File: src/rtl/gpio_in_capture.sv
// GPIO input capture: synchronizes pins, queues masked-change snapshots in a FIFO drained via the register port.
// Define GPIO_CAP_SYNC2_EN for a two-flop synchronizer; otherwise a single flop is used.
module gpio_in_capture #(
    parameter int unsigned WIDTH = 32,
    parameter int unsigned DEPTH = 4
) (
    input  logic             clk,
    input  logic             reset,
    input  logic [WIDTH-1:0] gpio,
    input  logic             sel,
    input  logic             wen,
    input  logic             ren,
    input  logic [1:0]       addr,
    input  logic [WIDTH-1:0] datain,
    output logic [WIDTH-1:0] dataout,
    output logic             rvalid,
    output logic             irq
);

    localparam int unsigned AW = $clog2(DEPTH);
    localparam int unsigned CW = AW + 1;
`ifdef GPIO_CAP_SYNC2_EN
    localparam int unsigned SYNC_STAGES = 2;
`else
    localparam int unsigned SYNC_STAGES = 1;
`endif
    localparam logic [1:0] PRIME_CYCLES = 2'(SYNC_STAGES + 1);

    logic [WIDTH-1:0] pins;
    logic [WIDTH-1:0] prev;
    logic [WIDTH-1:0] mask;
    logic [WIDTH-1:0] chg;
    logic [1:0]       prime_cnt;
    logic             primed;

    logic [WIDTH-1:0] mem [DEPTH];
    logic [AW-1:0]    wr_ptr;
    logic [AW-1:0]    rd_ptr;
    logic [CW-1:0]    count;
    logic             overflow;
    logic             empty;
    logic             full;

    logic             rd_en;
    logic             wr_en;
    logic             pop;
    logic             push_req;
    logic             push;
    logic             ovf_set;
    logic             ovf_clr;
    logic [WIDTH-1:0] status;
    logic [WIDTH-1:0] rd_data;

`ifdef GPIO_CAP_SYNC2_EN
    logic [WIDTH-1:0] sync1;

    always_ff @(posedge clk or posedge reset) begin
        if (reset) begin
            sync1 <= '0;
            pins  <= '0;
        end else begin
            sync1 <= gpio;
            pins  <= sync1;
        end
    end
`else
    always_ff @(posedge clk or posedge reset) begin
        if (reset) pins <= '0;
        else       pins <= gpio;
    end
`endif

    // Priming holds off pushes until prev has caught up with the first real sample.
    always_ff @(posedge clk or posedge reset) begin
        if (reset) begin
            prev      <= '0;
            prime_cnt <= '0;
        end else begin
            prev <= pins;
            if (!primed) prime_cnt <= prime_cnt + 2'd1;
        end
    end

    assign primed   = (prime_cnt == PRIME_CYCLES);
    assign chg      = (pins ^ prev) & mask;
    assign empty    = (count == '0);
    assign full     = (count == CW'(DEPTH));
    assign irq      = !empty;

    assign rd_en    = sel & ren & ~wen;
    assign wr_en    = sel & wen;
    assign pop      = rd_en && (addr == 2'd0) && !empty;
    assign push_req = (|chg) && primed;
    assign push     = push_req && (!full || pop);
    assign ovf_set  = push_req && full && !pop;
    assign ovf_clr  = wr_en && (addr == 2'd1) && datain[2];

    always_ff @(posedge clk) begin
        if (push) mem[wr_ptr] <= pins;
    end

    always_ff @(posedge clk or posedge reset) begin
        if (reset) begin
            wr_ptr   <= '0;
            rd_ptr   <= '0;
            count    <= '0;
            overflow <= 1'b0;
            mask     <= '1;
        end else begin
            if (push) wr_ptr <= wr_ptr + AW'(1);
            if (pop)  rd_ptr <= rd_ptr + AW'(1);
            case ({push, pop})
                2'b10:   count <= count + CW'(1);
                2'b01:   count <= count - CW'(1);
                default: count <= count;
            endcase
            // Set has priority over a same-cycle clear.
            if (ovf_set)      overflow <= 1'b1;
            else if (ovf_clr) overflow <= 1'b0;
            if (wr_en && addr == 2'd3) mask <= datain;
        end
    end

    always_comb begin
        status         = '0;
        status[0]      = empty;
        status[1]      = full;
        status[2]      = overflow;
        status[8 +: CW] = count;
    end

    always_comb begin
        rd_data = '0;
        case (addr)
            2'd0:    rd_data = empty ? '0 : mem[rd_ptr];
            2'd1:    rd_data = status;
            2'd2:    rd_data = pins;
            default: rd_data = mask;
        endcase
    end

    always_ff @(posedge clk or posedge reset) begin
        if (reset) begin
            dataout <= '0;
            rvalid  <= 1'b0;
        end else begin
            rvalid <= rd_en;
            if (rd_en) dataout <= rd_data;
        end
    end

endmodule
File: config.mk
export PLATFORM = ihp-sg13g2
export DESIGN_NAME = gpio_in_capture
export DESIGN_NICKNAME = d
export VERILOG_FILES = /design/src/rtl/gpio_in_capture.sv
export SDC_FILE = /design/constraint.sdc
export NUM_CORES = 1
export LEC_CHECK = 0
export BUFFER_PORTS_ARGS = -buffer_cell sg13g2_buf_2
export CAP_MARGIN = 20
export CORE_AREA = 20 20 204 207
export DETAILED_ROUTE_END_ITERATION = 16
export DIE_AREA = 0 0 224 227
export GPL_ROUTABILITY_DRIVEN = 0
export PLACE_DENSITY = 0.87
export SLEW_MARGIN = 20
export SYNTH_ARGS = -nofsm -noshare
export SYNTH_HDL_FRONTEND = slang
export SYNTH_SLANG_ARGS = --single-unit
export TNS_END_PERCENT = 10
File: constraint.sdc
create_clock -name clk -period 7.5 [get_ports clk]
set_input_delay 0.75 -clock clk [delete_from_list [all_inputs] [get_ports clk]]
set_output_delay 0.75 -clock clk [all_outputs]
set_load 0.01 [all_outputs]
==> results.md, run 1 <==
- Outcome: finished, final reports clean
- Setup clock skew after layout: 6.77 ps
- Avg Cell Area, Syn: 24.7 um2
- Arr. time, crit path: 3200 ps
- Port Buf Inserts: 104
- Routed vias: 7464
- Nets: 1201
- Die W: 224 um
- Mux share of post-synthesis cell area: 19.6%
- WP depth: 9
- Placed insts: 1085
- Slew margin rel.: 78.8%
- WL final: 39.4 mm
- Worst EP required: 7680 ps
- Worst setup SP type: input pin
- CP top delay family: simple AND/OR/NAND/NOR gates
- CP Launch Point: wen
- DRT iter0 DRCs: 391
- Worst VDD drop: 3.22 mV
- Worst R2R End: mem[3][31]$_DFFE_PP_
- Worst-path fanout max: 8
- Yosys Warn Count: 1
- Total power: 5.14 mW
- Drt wl/cell: 34.7 um
- Most used cell, CP: buf_1
- # rows: 48
- H-Tree Depth: 3
- Finished Layout Cells: 1135
- CORE AREA: 0.0334 mm2
- Vias in the first global route: 7825
- Final Instance Area: 0.0247 mm2
- Reg clk slew, reported paths: 30 ps
- Placed cell area: 0.0227 mm2
- TritonRoute pass-1 iters: 4
- Die Y: 227 um
- RSZ-0062 raised after global routing: no
- Slew @ Worst Pin: 532 ps
- Post-synthesis simple-gate area fraction: 4.60%
- Synth Cell Area: 0.0210 mm2
- Ports: 105
- Initial core utilization: 63.0%
- Ant diodes: 0
- Via density: 6.58
- Critical path cell sequence: buf_2 -> nand3b_1 -> nor4_2 -> o21ai_1 -> nor4_2 -> buf_1 -> buf_1 -> buf_1 -> mux2_1
- Period utilization: 40.3%
- Yosys cell types: 29
- Post-route setup TNS: 0 ps
- Flops & latches, synth: 267
- Largest family of logic cells by synthesized area: multiplexers
- Setup crit end: mem[1][24]$_DFFE_PP_
- Clock Sinks: 267
- Final min period: 3020 ps
- Initial antenna violation count: 0
- Post-CTS Resized: 0
- F_max: 331 MHz
- Postcts setup bufs: 0
- Reg2Reg Setup Slack: 4890 ps
- Total track usage: 10.3%
- CTS buffer count: 43
- Drt drc: 0
- PD cells: 208 mW/mm2
- First-pass GRT wire length: 59.9 mm
- Worst path bufs/invs: 4
- R2r startpoint: pins[0]$_DFF_PP0_
- Detail Route Antenna Nets: 0
- Compound-cell area share of the yosys netlist: 5.89%
- XOR/XNOR Fraction of Synth Area: 2.56%
- Worst-case clock buffer depth: 3
- Max-fanout violation count: 0
- Final setup vio count: 0
- Hpwl dp: 28.6 mm
- Worst hold path class: reg -> reg
- Slowest cell on crit path: nor4_2
- Worst reg-to-reg path cell count: 10
- Final Hold Viols: 0
- Post-Synthesis Cells: 851
- Tap cells: 0
- GR Overflow Total: 0
- Crit path kind: in -> reg
- CTS Hold Buffers Added: 0
- Largest net degree at the start of global routing: 9
- Worst skew pair latency: 300 ps
- Root Buffer: buf_8
- Max-Cap Viols: 0
- Critical path capture point type: flop
- Share of cells above drive strength 1: 14.1%
- Max incr delay on CP: 410 ps
- Area added between synthesis and finish: 17.8%
- Slew Limit Fails: 0
- Seq/Total Area, Yosys: 62.3%
- Leakage: 756 nW
- Final hold slack: 267 ps
- Die area: 0.0508 mm2
- CTS tree: done
[report_power, final]
part           switching, mW  internal (mW)  total (mW)
clock network          0.423          0.879        1.30
registers              0.205           2.55        2.76
logic                  0.434          0.648        1.08
total                   1.06           4.08        5.14
[per-layer routing]
layer / wire length [um] / global-route usage (%) / vias up
Metal1: - / - / 3676
Metal2: 22100 / 28.1 / 3555
Metal3: 15600 / 14.2 / 233
Metal4: 1640 / 0.436 / 0
Metal5: 0 / 0 / -
[area by class of cell]
type	count	area, um2
tie cells	128	929
inverters	39	212
multi-input cells	460	6870
repair buffers	191	1570
clock buffers	50	2070
flip-flops and latches	267	13100
fillers	1211	8620
[how the worst min path moves through the flow]
stage	from	to	slack, ps	depth (start not counted)
final	prime_cnt[1]$_DFFE_PP0N_	prime_cnt[0]$_DFFE_PP0N_	270	1
after global routing	prime_cnt[1]$_DFFE_PP0N_	prime_cnt[0]$_DFFE_PP0N_	280	1
after CTS	prime_cnt[1]$_DFFE_PP0N_	prime_cnt[0]$_DFFE_PP0N_	260	1
after detailed placement	prime_cnt[1]$_DFFE_PP0N_	prime_cnt[0]$_DFFE_PP0N_	260	1
after global placement	prime_cnt[1]$_DFFE_PP0N_	prime_cnt[0]$_DFFE_PP0N_	260	1
after floorplan	pins[0]$_DFF_PP0_	prev[0]$_DFF_PP0_	190	0
[cells in the mapped netlist]
| cell | number | area (um2) |
|---|---|---|
| a22oi_1 | 48 | 521 |
| nor2b_1 | 4 | 36.3 |
| xnor2_1 | 3 | 43.5 |
| a21oi_1 | 8 | 72.6 |
| buf_2 | 3 | 27.2 |
| mux2_1 | 158 | 2870 |
| nor2_1 | 5 | 36.3 |
| mux4_1 | 33 | 1260 |
| and3_1 | 2 | 25.4 |
| buf_8 | 12 | 283 |
| buf_4 | 3 | 43.5 |
| inv_1 | 39 | 212 |
| dfrbpq_1 | 267 | 13100 |
| xor2_1 | 34 | 494 |
| tiehi | 1 | 7.26 |
| or3_1 | 1 | 12.7 |
| nor4_2 | 5 | 109 |
| nand3b_1 | 2 | 25.4 |
| or4_1 | 4 | 58.1 |
| o21ai_1 | 64 | 581 |
| nor3_1 | 3 | 27.2 |
| buf_1 | 66 | 479 |
| nand2_1 | 68 | 494 |
| a21o_1 | 5 | 63.5 |
| nand2b_1 | 1 | 9.07 |
| nand3_1 | 2 | 18.1 |
| nor4_1 | 1 | 10.9 |
| nor3_2 | 1 | 16.3 |
| nand4_1 | 8 | 87.1 |
[layout by cell type (no fill, tap or decap), drive strengths merged]
cell,instances
nor2,5
nor3,4
nor2b,4
or3,1
buf,241
xnor2,3
inv,39
xor2,34
tiehi,128
a21oi,8
mux2,158
or4,4
nand4,8
o21ai,64
nand2,68
mux4,33
nand3,2
and3,2
a21o,5
nor4,6
nand2b,1
nand3b,2
a22oi,48
dfrbpq,267
[metrics by stage]
stage,setup slack (ps),util [%]
2_1_floorplan,4170,-
3_3_place_gp,4390,67.9
3_5_place_dp,4250,67.9
4_1_cts,4540,74.2
5_1_grt,4310,74.2
6_report,4480,74.2
[kinds of logic after synthesis]
logic type	after synthesis
other cells	1
simple gates	107
flops	267
compound gates	125
xor+xnor	37
mux	191
buf+inv	123
[state kept, by name, summed over array words and instances, names as in the netlist]
signal	cells
wr_ptr	2
count	3
pins	32
rd_ptr	2
rvalid	1
prime_cnt	2
prev	32
mask	32
overflow	1
dataout	32
mem	128
No activity file was read; power rests on OpenSTA's default activity.
==> run 2, diff against run 1 <==
--- a/config.mk
+++ b/config.mk
@@ -7,11 +7,11 @@
 export LEC_CHECK = 0
 export BUFFER_PORTS_ARGS = -buffer_cell sg13g2_buf_2
 export CAP_MARGIN = 20
-export CORE_AREA = 20 20 204 207
+export CORE_AREA = 20 20 221 224
 export DETAILED_ROUTE_END_ITERATION = 16
-export DIE_AREA = 0 0 224 227
+export DIE_AREA = 0 0 241 244
 export GPL_ROUTABILITY_DRIVEN = 0
-export PLACE_DENSITY = 0.87
+export PLACE_DENSITY = 0.77
 export SLEW_MARGIN = 20
 export SYNTH_ARGS = -nofsm -noshare
 export SYNTH_HDL_FRONTEND = slang
==> constraint.sdc (replaced) <==
create_clock -name clk -period 2.71 [get_ports clk]
set_input_delay 0.271 -clock clk [delete_from_list [all_inputs] [get_ports clk]]
set_output_delay 0.271 -clock clk [all_outputs]
set_load 0.01 [all_outputs]
==> run 2 against run 1 <==
Effect of this change: core utilization down 13 points; global-route usage down 1.5 points; die area up 16%; first-iteration DRC count down 26%; cell count up 0.35%; via count down 4.2%; sequential power rose to 2.7 times the previous value.
==> results.md, run 2 (synthesis results as in run 1) <==
- Outcome: finished, final reports clean
- Util after Layout: 61.6%
- F_max: 437 MHz
- Post-route setup TNS: 0 ps
- Grt Metal2 use: 22.8%
- Worst R2R End: mem[1][18]$_DFFE_PP_
- First-pass GRT wire length: 58.9 mm
- Total power: 14.2 mW
- CORE AREA: 0.0402 mm2
- Reg2Reg Setup Slack: 420 ps
- Worst skew pair latency: 300 ps
- CTS tree: done
- Root Buffer: buf_8
- Die Y: 244 um
- Routed wl Metal4: 486 um
- Die area: 0.0588 mm2
- WL final: 38.9 mm
- Initial core utilization: 52.2%
- CP Launch Point: pins[26]$_DFF_PP0_
- Postcts setup bufs: 0
- H-Tree Depth: 3
- Detail Route Antenna Nets: 0
- Switching Fraction: 20.4%
- Drt wl/cell: 34.1 um
- Clk pwr share: 25.4%
- Via density: 6.28
- Slowest cell on crit path: nor4_1
- # rows: 53
- PD cells: 573 mW/mm2
- Commonest non-fill, non-tap cell in the layout: dfrbpq_1
- Logic pwr share: 21.2%
- RSZ-0062 raised after global routing: no
- Reg power frac: 53.4%
- Ant diodes: 0
- P_sw: 2.89 mW
- GR peak layer: Metal2
- GR Util Metal4: 0%
- R2r startpoint: pins[26]$_DFF_PP0_
- Slew Limit Fails: 0
- Leakage: 1160 nW
- Hpwl dp: 29.3 mm
- Worst-path fanout max: 7
- Worst VDD drop: 10.8 mV
- Max reg flops: 128
- TritonRoute pass-1 iters: 4
- Clock Sinks: 267
- DRT iter0 DRCs: 289
- Most flops, register: mem
- Period utilization: 84.5%
- Slew @ Worst Pin: 677 ps
- Post-CTS Resized: 0
- Final Hold Viols: 0
- Tap cells: 0
- Max-fanout violation count: 0
- Setup clock skew after layout: 9.00 ps
- Worst setup SP type: flop
- Reg clk slew, reported paths: 30 ps
- Worst reg-to-reg path cell count: 8
- Vias in the first global route: 7793
- Pint: 11.3 mW
- Drt drc: 0
- Slew margin rel.: 73.0%
- Nets: 1205
- Worst hold path class: in -> reg
- Max-Cap Viols: 0
- Max incr delay on CP: 540 ps
- Metal3 routed WL: 16.4 mm
- Final setup vio count: 0
- WL Metal2: 22.0 mm
- CTS buffer count: 43
- Initial antenna violation count: 0
- Crit path kind: reg -> reg
- Global-route track usage on Metal3: 13.3%
- Die W: 241 um
- Final hold slack: 53.2 ps
- Share of cells above drive strength 1: 14.5%
- Most frequent cells in the layout: dfrbpq_1 (267), mux2_1 (158), tiehi (128)
- GR Overflow Total: 0
- Critical path capture point type: flop
- CTS Hold Buffers Added: 0
- Area added between synthesis and finish: 18.0%
- Arr. time, crit path: 2460 ps
- Port Buf Inserts: 104
- Critical path cell sequence: xor2_1 -> a22oi_1 -> nand4_1 -> nor4_1 -> nor4_2 -> buf_4 -> buf_1 -> mux2_1
- Total track usage: 8.75%
- Routed vias: 7150
- Final min period: 2290 ps
- Largest net degree at the start of global routing: 9
- Worst-case clock buffer depth: 3
- Worst EP required: 2880 ps
- Setup crit end: mem[1][18]$_DFFE_PP_
- Ports: 105
==> run 2: cell count changes in the layout (fill, tap and decap cells not counted), sizes merged <==
cell | before | now
buf | 241 | 245
==> run 2: worst min path at each step <==
stage | from | end | slack, ps | cells past startpoint
after floorplan | pins[0]$_DFF_PP0_ | prev[0]$_DFF_PP0_ | 190 | 0
after global placement | prime_cnt[1]$_DFFE_PP0N_ | prime_cnt[0]$_DFFE_PP0N_ | 260 | 1
after detailed placement | prime_cnt[1]$_DFFE_PP0N_ | prime_cnt[0]$_DFFE_PP0N_ | 270 | 1
after CTS | gpio[27] | pins[27]$_DFF_PP0_ | 30 | 1
after global routing | gpio[3] | pins[3]$_DFF_PP0_ | 9 | 1
final | gpio[27] | pins[27]$_DFF_PP0_ | 50 | 1
==> run 2: metal layers <==
layer / up-vias / share of wire (%)
Metal2: 3361 / 57
Metal1: 3696 / -
Metal5: - / 0
Metal3: 91 / 42
Metal4: 2 / 1.2
==> run 2: worst max-delay path: cells and delay by family (launching register included) <==
kind	cells	cell delay, ps
xor+xnor	1	140
flops	1	290
buf+inv	2	340
simple gates	3	1060
mux	1	180
compound gates	1	150
==> run 2: power groups by stage <==
stage / clock network, mW / logic (mW) / registers [mW]
2_1_floorplan: 0 / 2.55 / 7.41
3_3_place_gp: 0 / 2.93 / 7.58
3_5_place_dp: 0 / 2.99 / 7.61
4_1_cts: 3.62 / 3.03 / 7.58
5_1_grt: 3.75 / 3.23 / 7.68
6_report: 3.60 / 3.02 / 7.58
==> run 2: metrics by stage <==
step	cells	setup slack, ps	instance area, um2
after CTS	1139	466	24800
after floorplan	978	1020	21900
after global routing	1139	263	24800
final	1139	420	24800
after detailed placement	1089	518	22700
after global placement	1089	588	22700
==> run 2: area by class of cell <==
type	count	area, um2
Clock buffer	50	2070
Sequential cell	267	13100
Timing Repair Buffer	195	1620
Fill cell	1863	15400
Inverter	39	214
Tie cell	128	929
Multi-Input combinational cell	460	6870
==> run 3, diff against run 2 <==
--- a/config.mk
+++ b/config.mk
@@ -7,11 +7,11 @@
 export LEC_CHECK = 0
 export BUFFER_PORTS_ARGS = -buffer_cell sg13g2_buf_2
 export CAP_MARGIN = 20
-export CORE_AREA = 20 20 221 224
+export CORE_AREA = 20 20 212 215
 export DETAILED_ROUTE_END_ITERATION = 16
-export DIE_AREA = 0 0 241 244
+export DIE_AREA = 0 0 232 235
 export GPL_ROUTABILITY_DRIVEN = 0
-export PLACE_DENSITY = 0.77
+export PLACE_DENSITY = 0.8
 export SLEW_MARGIN = 20
 export SYNTH_ARGS = -nofsm -noshare
 export SYNTH_HDL_FRONTEND = slang
==> constraint.sdc (replaced) <==
create_clock -name clk -period 2.2 [get_ports clk]
set_input_delay 0.22 -clock clk [delete_from_list [all_inputs] [get_ports clk]]
set_output_delay 0.22 -clock clk [all_outputs]
set_load 0.01 [all_outputs]
==> run 3 against run 2 <==
Effect of this change: combinational power rose by 23%; power rose by 23%; largest power group unchanged; register-to-register slack got worse by 110 ps; via count rose by 1.7%.
==> results.md, run 3 (synthesis results as in run 1) <==
- Outcome: finished, final reports clean
- CTS tree: done
- Final Hold Viols: 0
- Vias in the first global route: 7738
- Initial core utilization: 58.0%
- Placed insts: 1098
- Reg clk slew, reported paths: 20 ps
- Slew margin rel.: 82.1%
- Arr. time, crit path: 2060 ps
- First-pass GRT wire length: 57.5 mm
- Drt drc: 0
- Die Y: 235 um
- PD cells: 689 mW/mm2
- Most frequent cells in the layout: dfrbpq_1 (267), mux2_1 (158), tiehi (128)
- Placed cell area: 0.0228 mm2
- Ant diodes: 0
- CP Launch Point: pins[4]$_DFF_PP0_
- Clock Sinks: 267
- Setup clock skew after layout: 11.8 ps
- Worst VDD drop: 11.7 mV
- F_max: 529 MHz
- WL final: 38.0 mm
- Worst-case clock buffer depth: 3
- Leakage: 890 nW
- Commonest non-fill, non-tap cell in the layout: dfrbpq_1
- Reg2Reg Setup Slack: 310 ps
- Max-Cap Viols: 0
- Final Instance Area: 0.0254 mm2
- Setup crit end: mem[2][26]$_DFFE_PP_
- Worst reg-to-reg path cell count: 9
- Crit path kind: reg -> reg
- Max-fanout violation count: 0
- Detail Route Antenna Nets: 0
- Finished Layout Cells: 1180
- Min-delay src: datain[29]
- Initial antenna violation count: 0
- Largest net degree at the start of global routing: 9
- DRT iter0 DRCs: 322
- Die W: 232 um
- # rows: 50
- Worst EP required: 2370 ps
- Final setup vio count: 0
- Most flops, register: mem
- Total track usage: 9.14%
- Worst skew pair latency: 300 ps
- Area added between synthesis and finish: 20.9%
- Hpwl dp: 28.1 mm
- Root Buffer: buf_8
- GR Overflow Total: 0
- Slew Limit Fails: 0
- TritonRoute pass-1 iters: 4
- Period utilization: 85.9%
- Hold depth: 2
- Max reg flops: 128
- Routed vias: 7268
- Worst setup SP type: flop
- Final hold slack: 55.0 ps
- Via density: 6.16
- Critical path capture point type: flop
- Nets: 1246
- Tap cells: 0
- Worst R2R End: mem[2][26]$_DFFE_PP_
- CTS buffer count: 43
- H-Tree Depth: 3
- Port Buf Inserts: 104
- Share of cells above drive strength 1: 14.5%
- Ports: 105
- Worst-path fanout max: 8
- Slew @ Worst Pin: 448 ps
- Util after Layout: 70.1%
- CORE AREA: 0.0362 mm2
- Worst hold path class: in -> reg
- Postcts setup bufs: 0
- Die area: 0.0545 mm2
- Post-route setup TNS: 0 ps
- Final min period: 1890 ps
- RSZ-0062 raised after global routing: no
- Drt wl/cell: 32.2 um
- R2r startpoint: pins[4]$_DFF_PP0_
[run 3: cell type report]
class,count,area [um2]
Clock buffer,50,2070
Fill cell,1463,10800
Inverter,39,214
Multi-Input combinational cell,460,6870
Sequential cell,267,13100
Tie cell,128,929
Timing Repair Buffer,236,2220
[run 3: power by group]
part / switching, mW / internal (mW) / total [mW]
Clock: 1.44 / 3.00 / 4.44
Sequential: 0.634 / 8.71 / 9.34
Combinational: 1.45 / 2.26 / 3.71
Total: 3.52 / 14.0 / 17.5
[run 3: how the worst min path moves through the flow]
stage | endpoint | slack [ps]
finish | mask[29]$_DFFE_PP1P_ | 50
floorplan | prev[0]$_DFF_PP0_ | 190
CTS | pins[18]$_DFF_PP0_ | 4
global placement | prime_cnt[0]$_DFFE_PP0N_ | 260
global route | mask[5]$_DFFE_PP1P_ | 30
detailed placement | prime_cnt[0]$_DFFE_PP0N_ | 270
[run 3: critical path, stage by stage, from the launching register on]
cell and delay, ps:
dfrbpq_1 260, xor2_1 150, a22oi_1 120, nand4_1 260, nor4_1 170, buf_1 190, nor4_2 80, buf_4 130
buf_1 210, mux2_1 190
[run 3: what timing repair did]
action / CTS / global route
hold buffers: 30 / 2
setup endpoints to repair: 0 / 0
endpoints found under the hold margin: 30 / 2
gates resized for setup: 0 / 0
[run 3: per-stage QoR]
stage | total power, mW | worst slack (ps)
finish | 17.5 | 311
global route | 18.1 | 169
CTS | 17.5 | 320
detailed placement | 13.0 | 344
global placement | 12.9 | 359
floorplan | 12.3 | 560
[run 3: metal layers]
metal | track usage [%] | wire length (um) | vias to the layer above
Metal1 | - | - | 3788
Metal2 | 24.4 | 21100 | 3366
Metal3 | 13.5 | 16000 | 114
Metal4 | 0 | 963 | 0
Metal5 | 0 | 0 | -
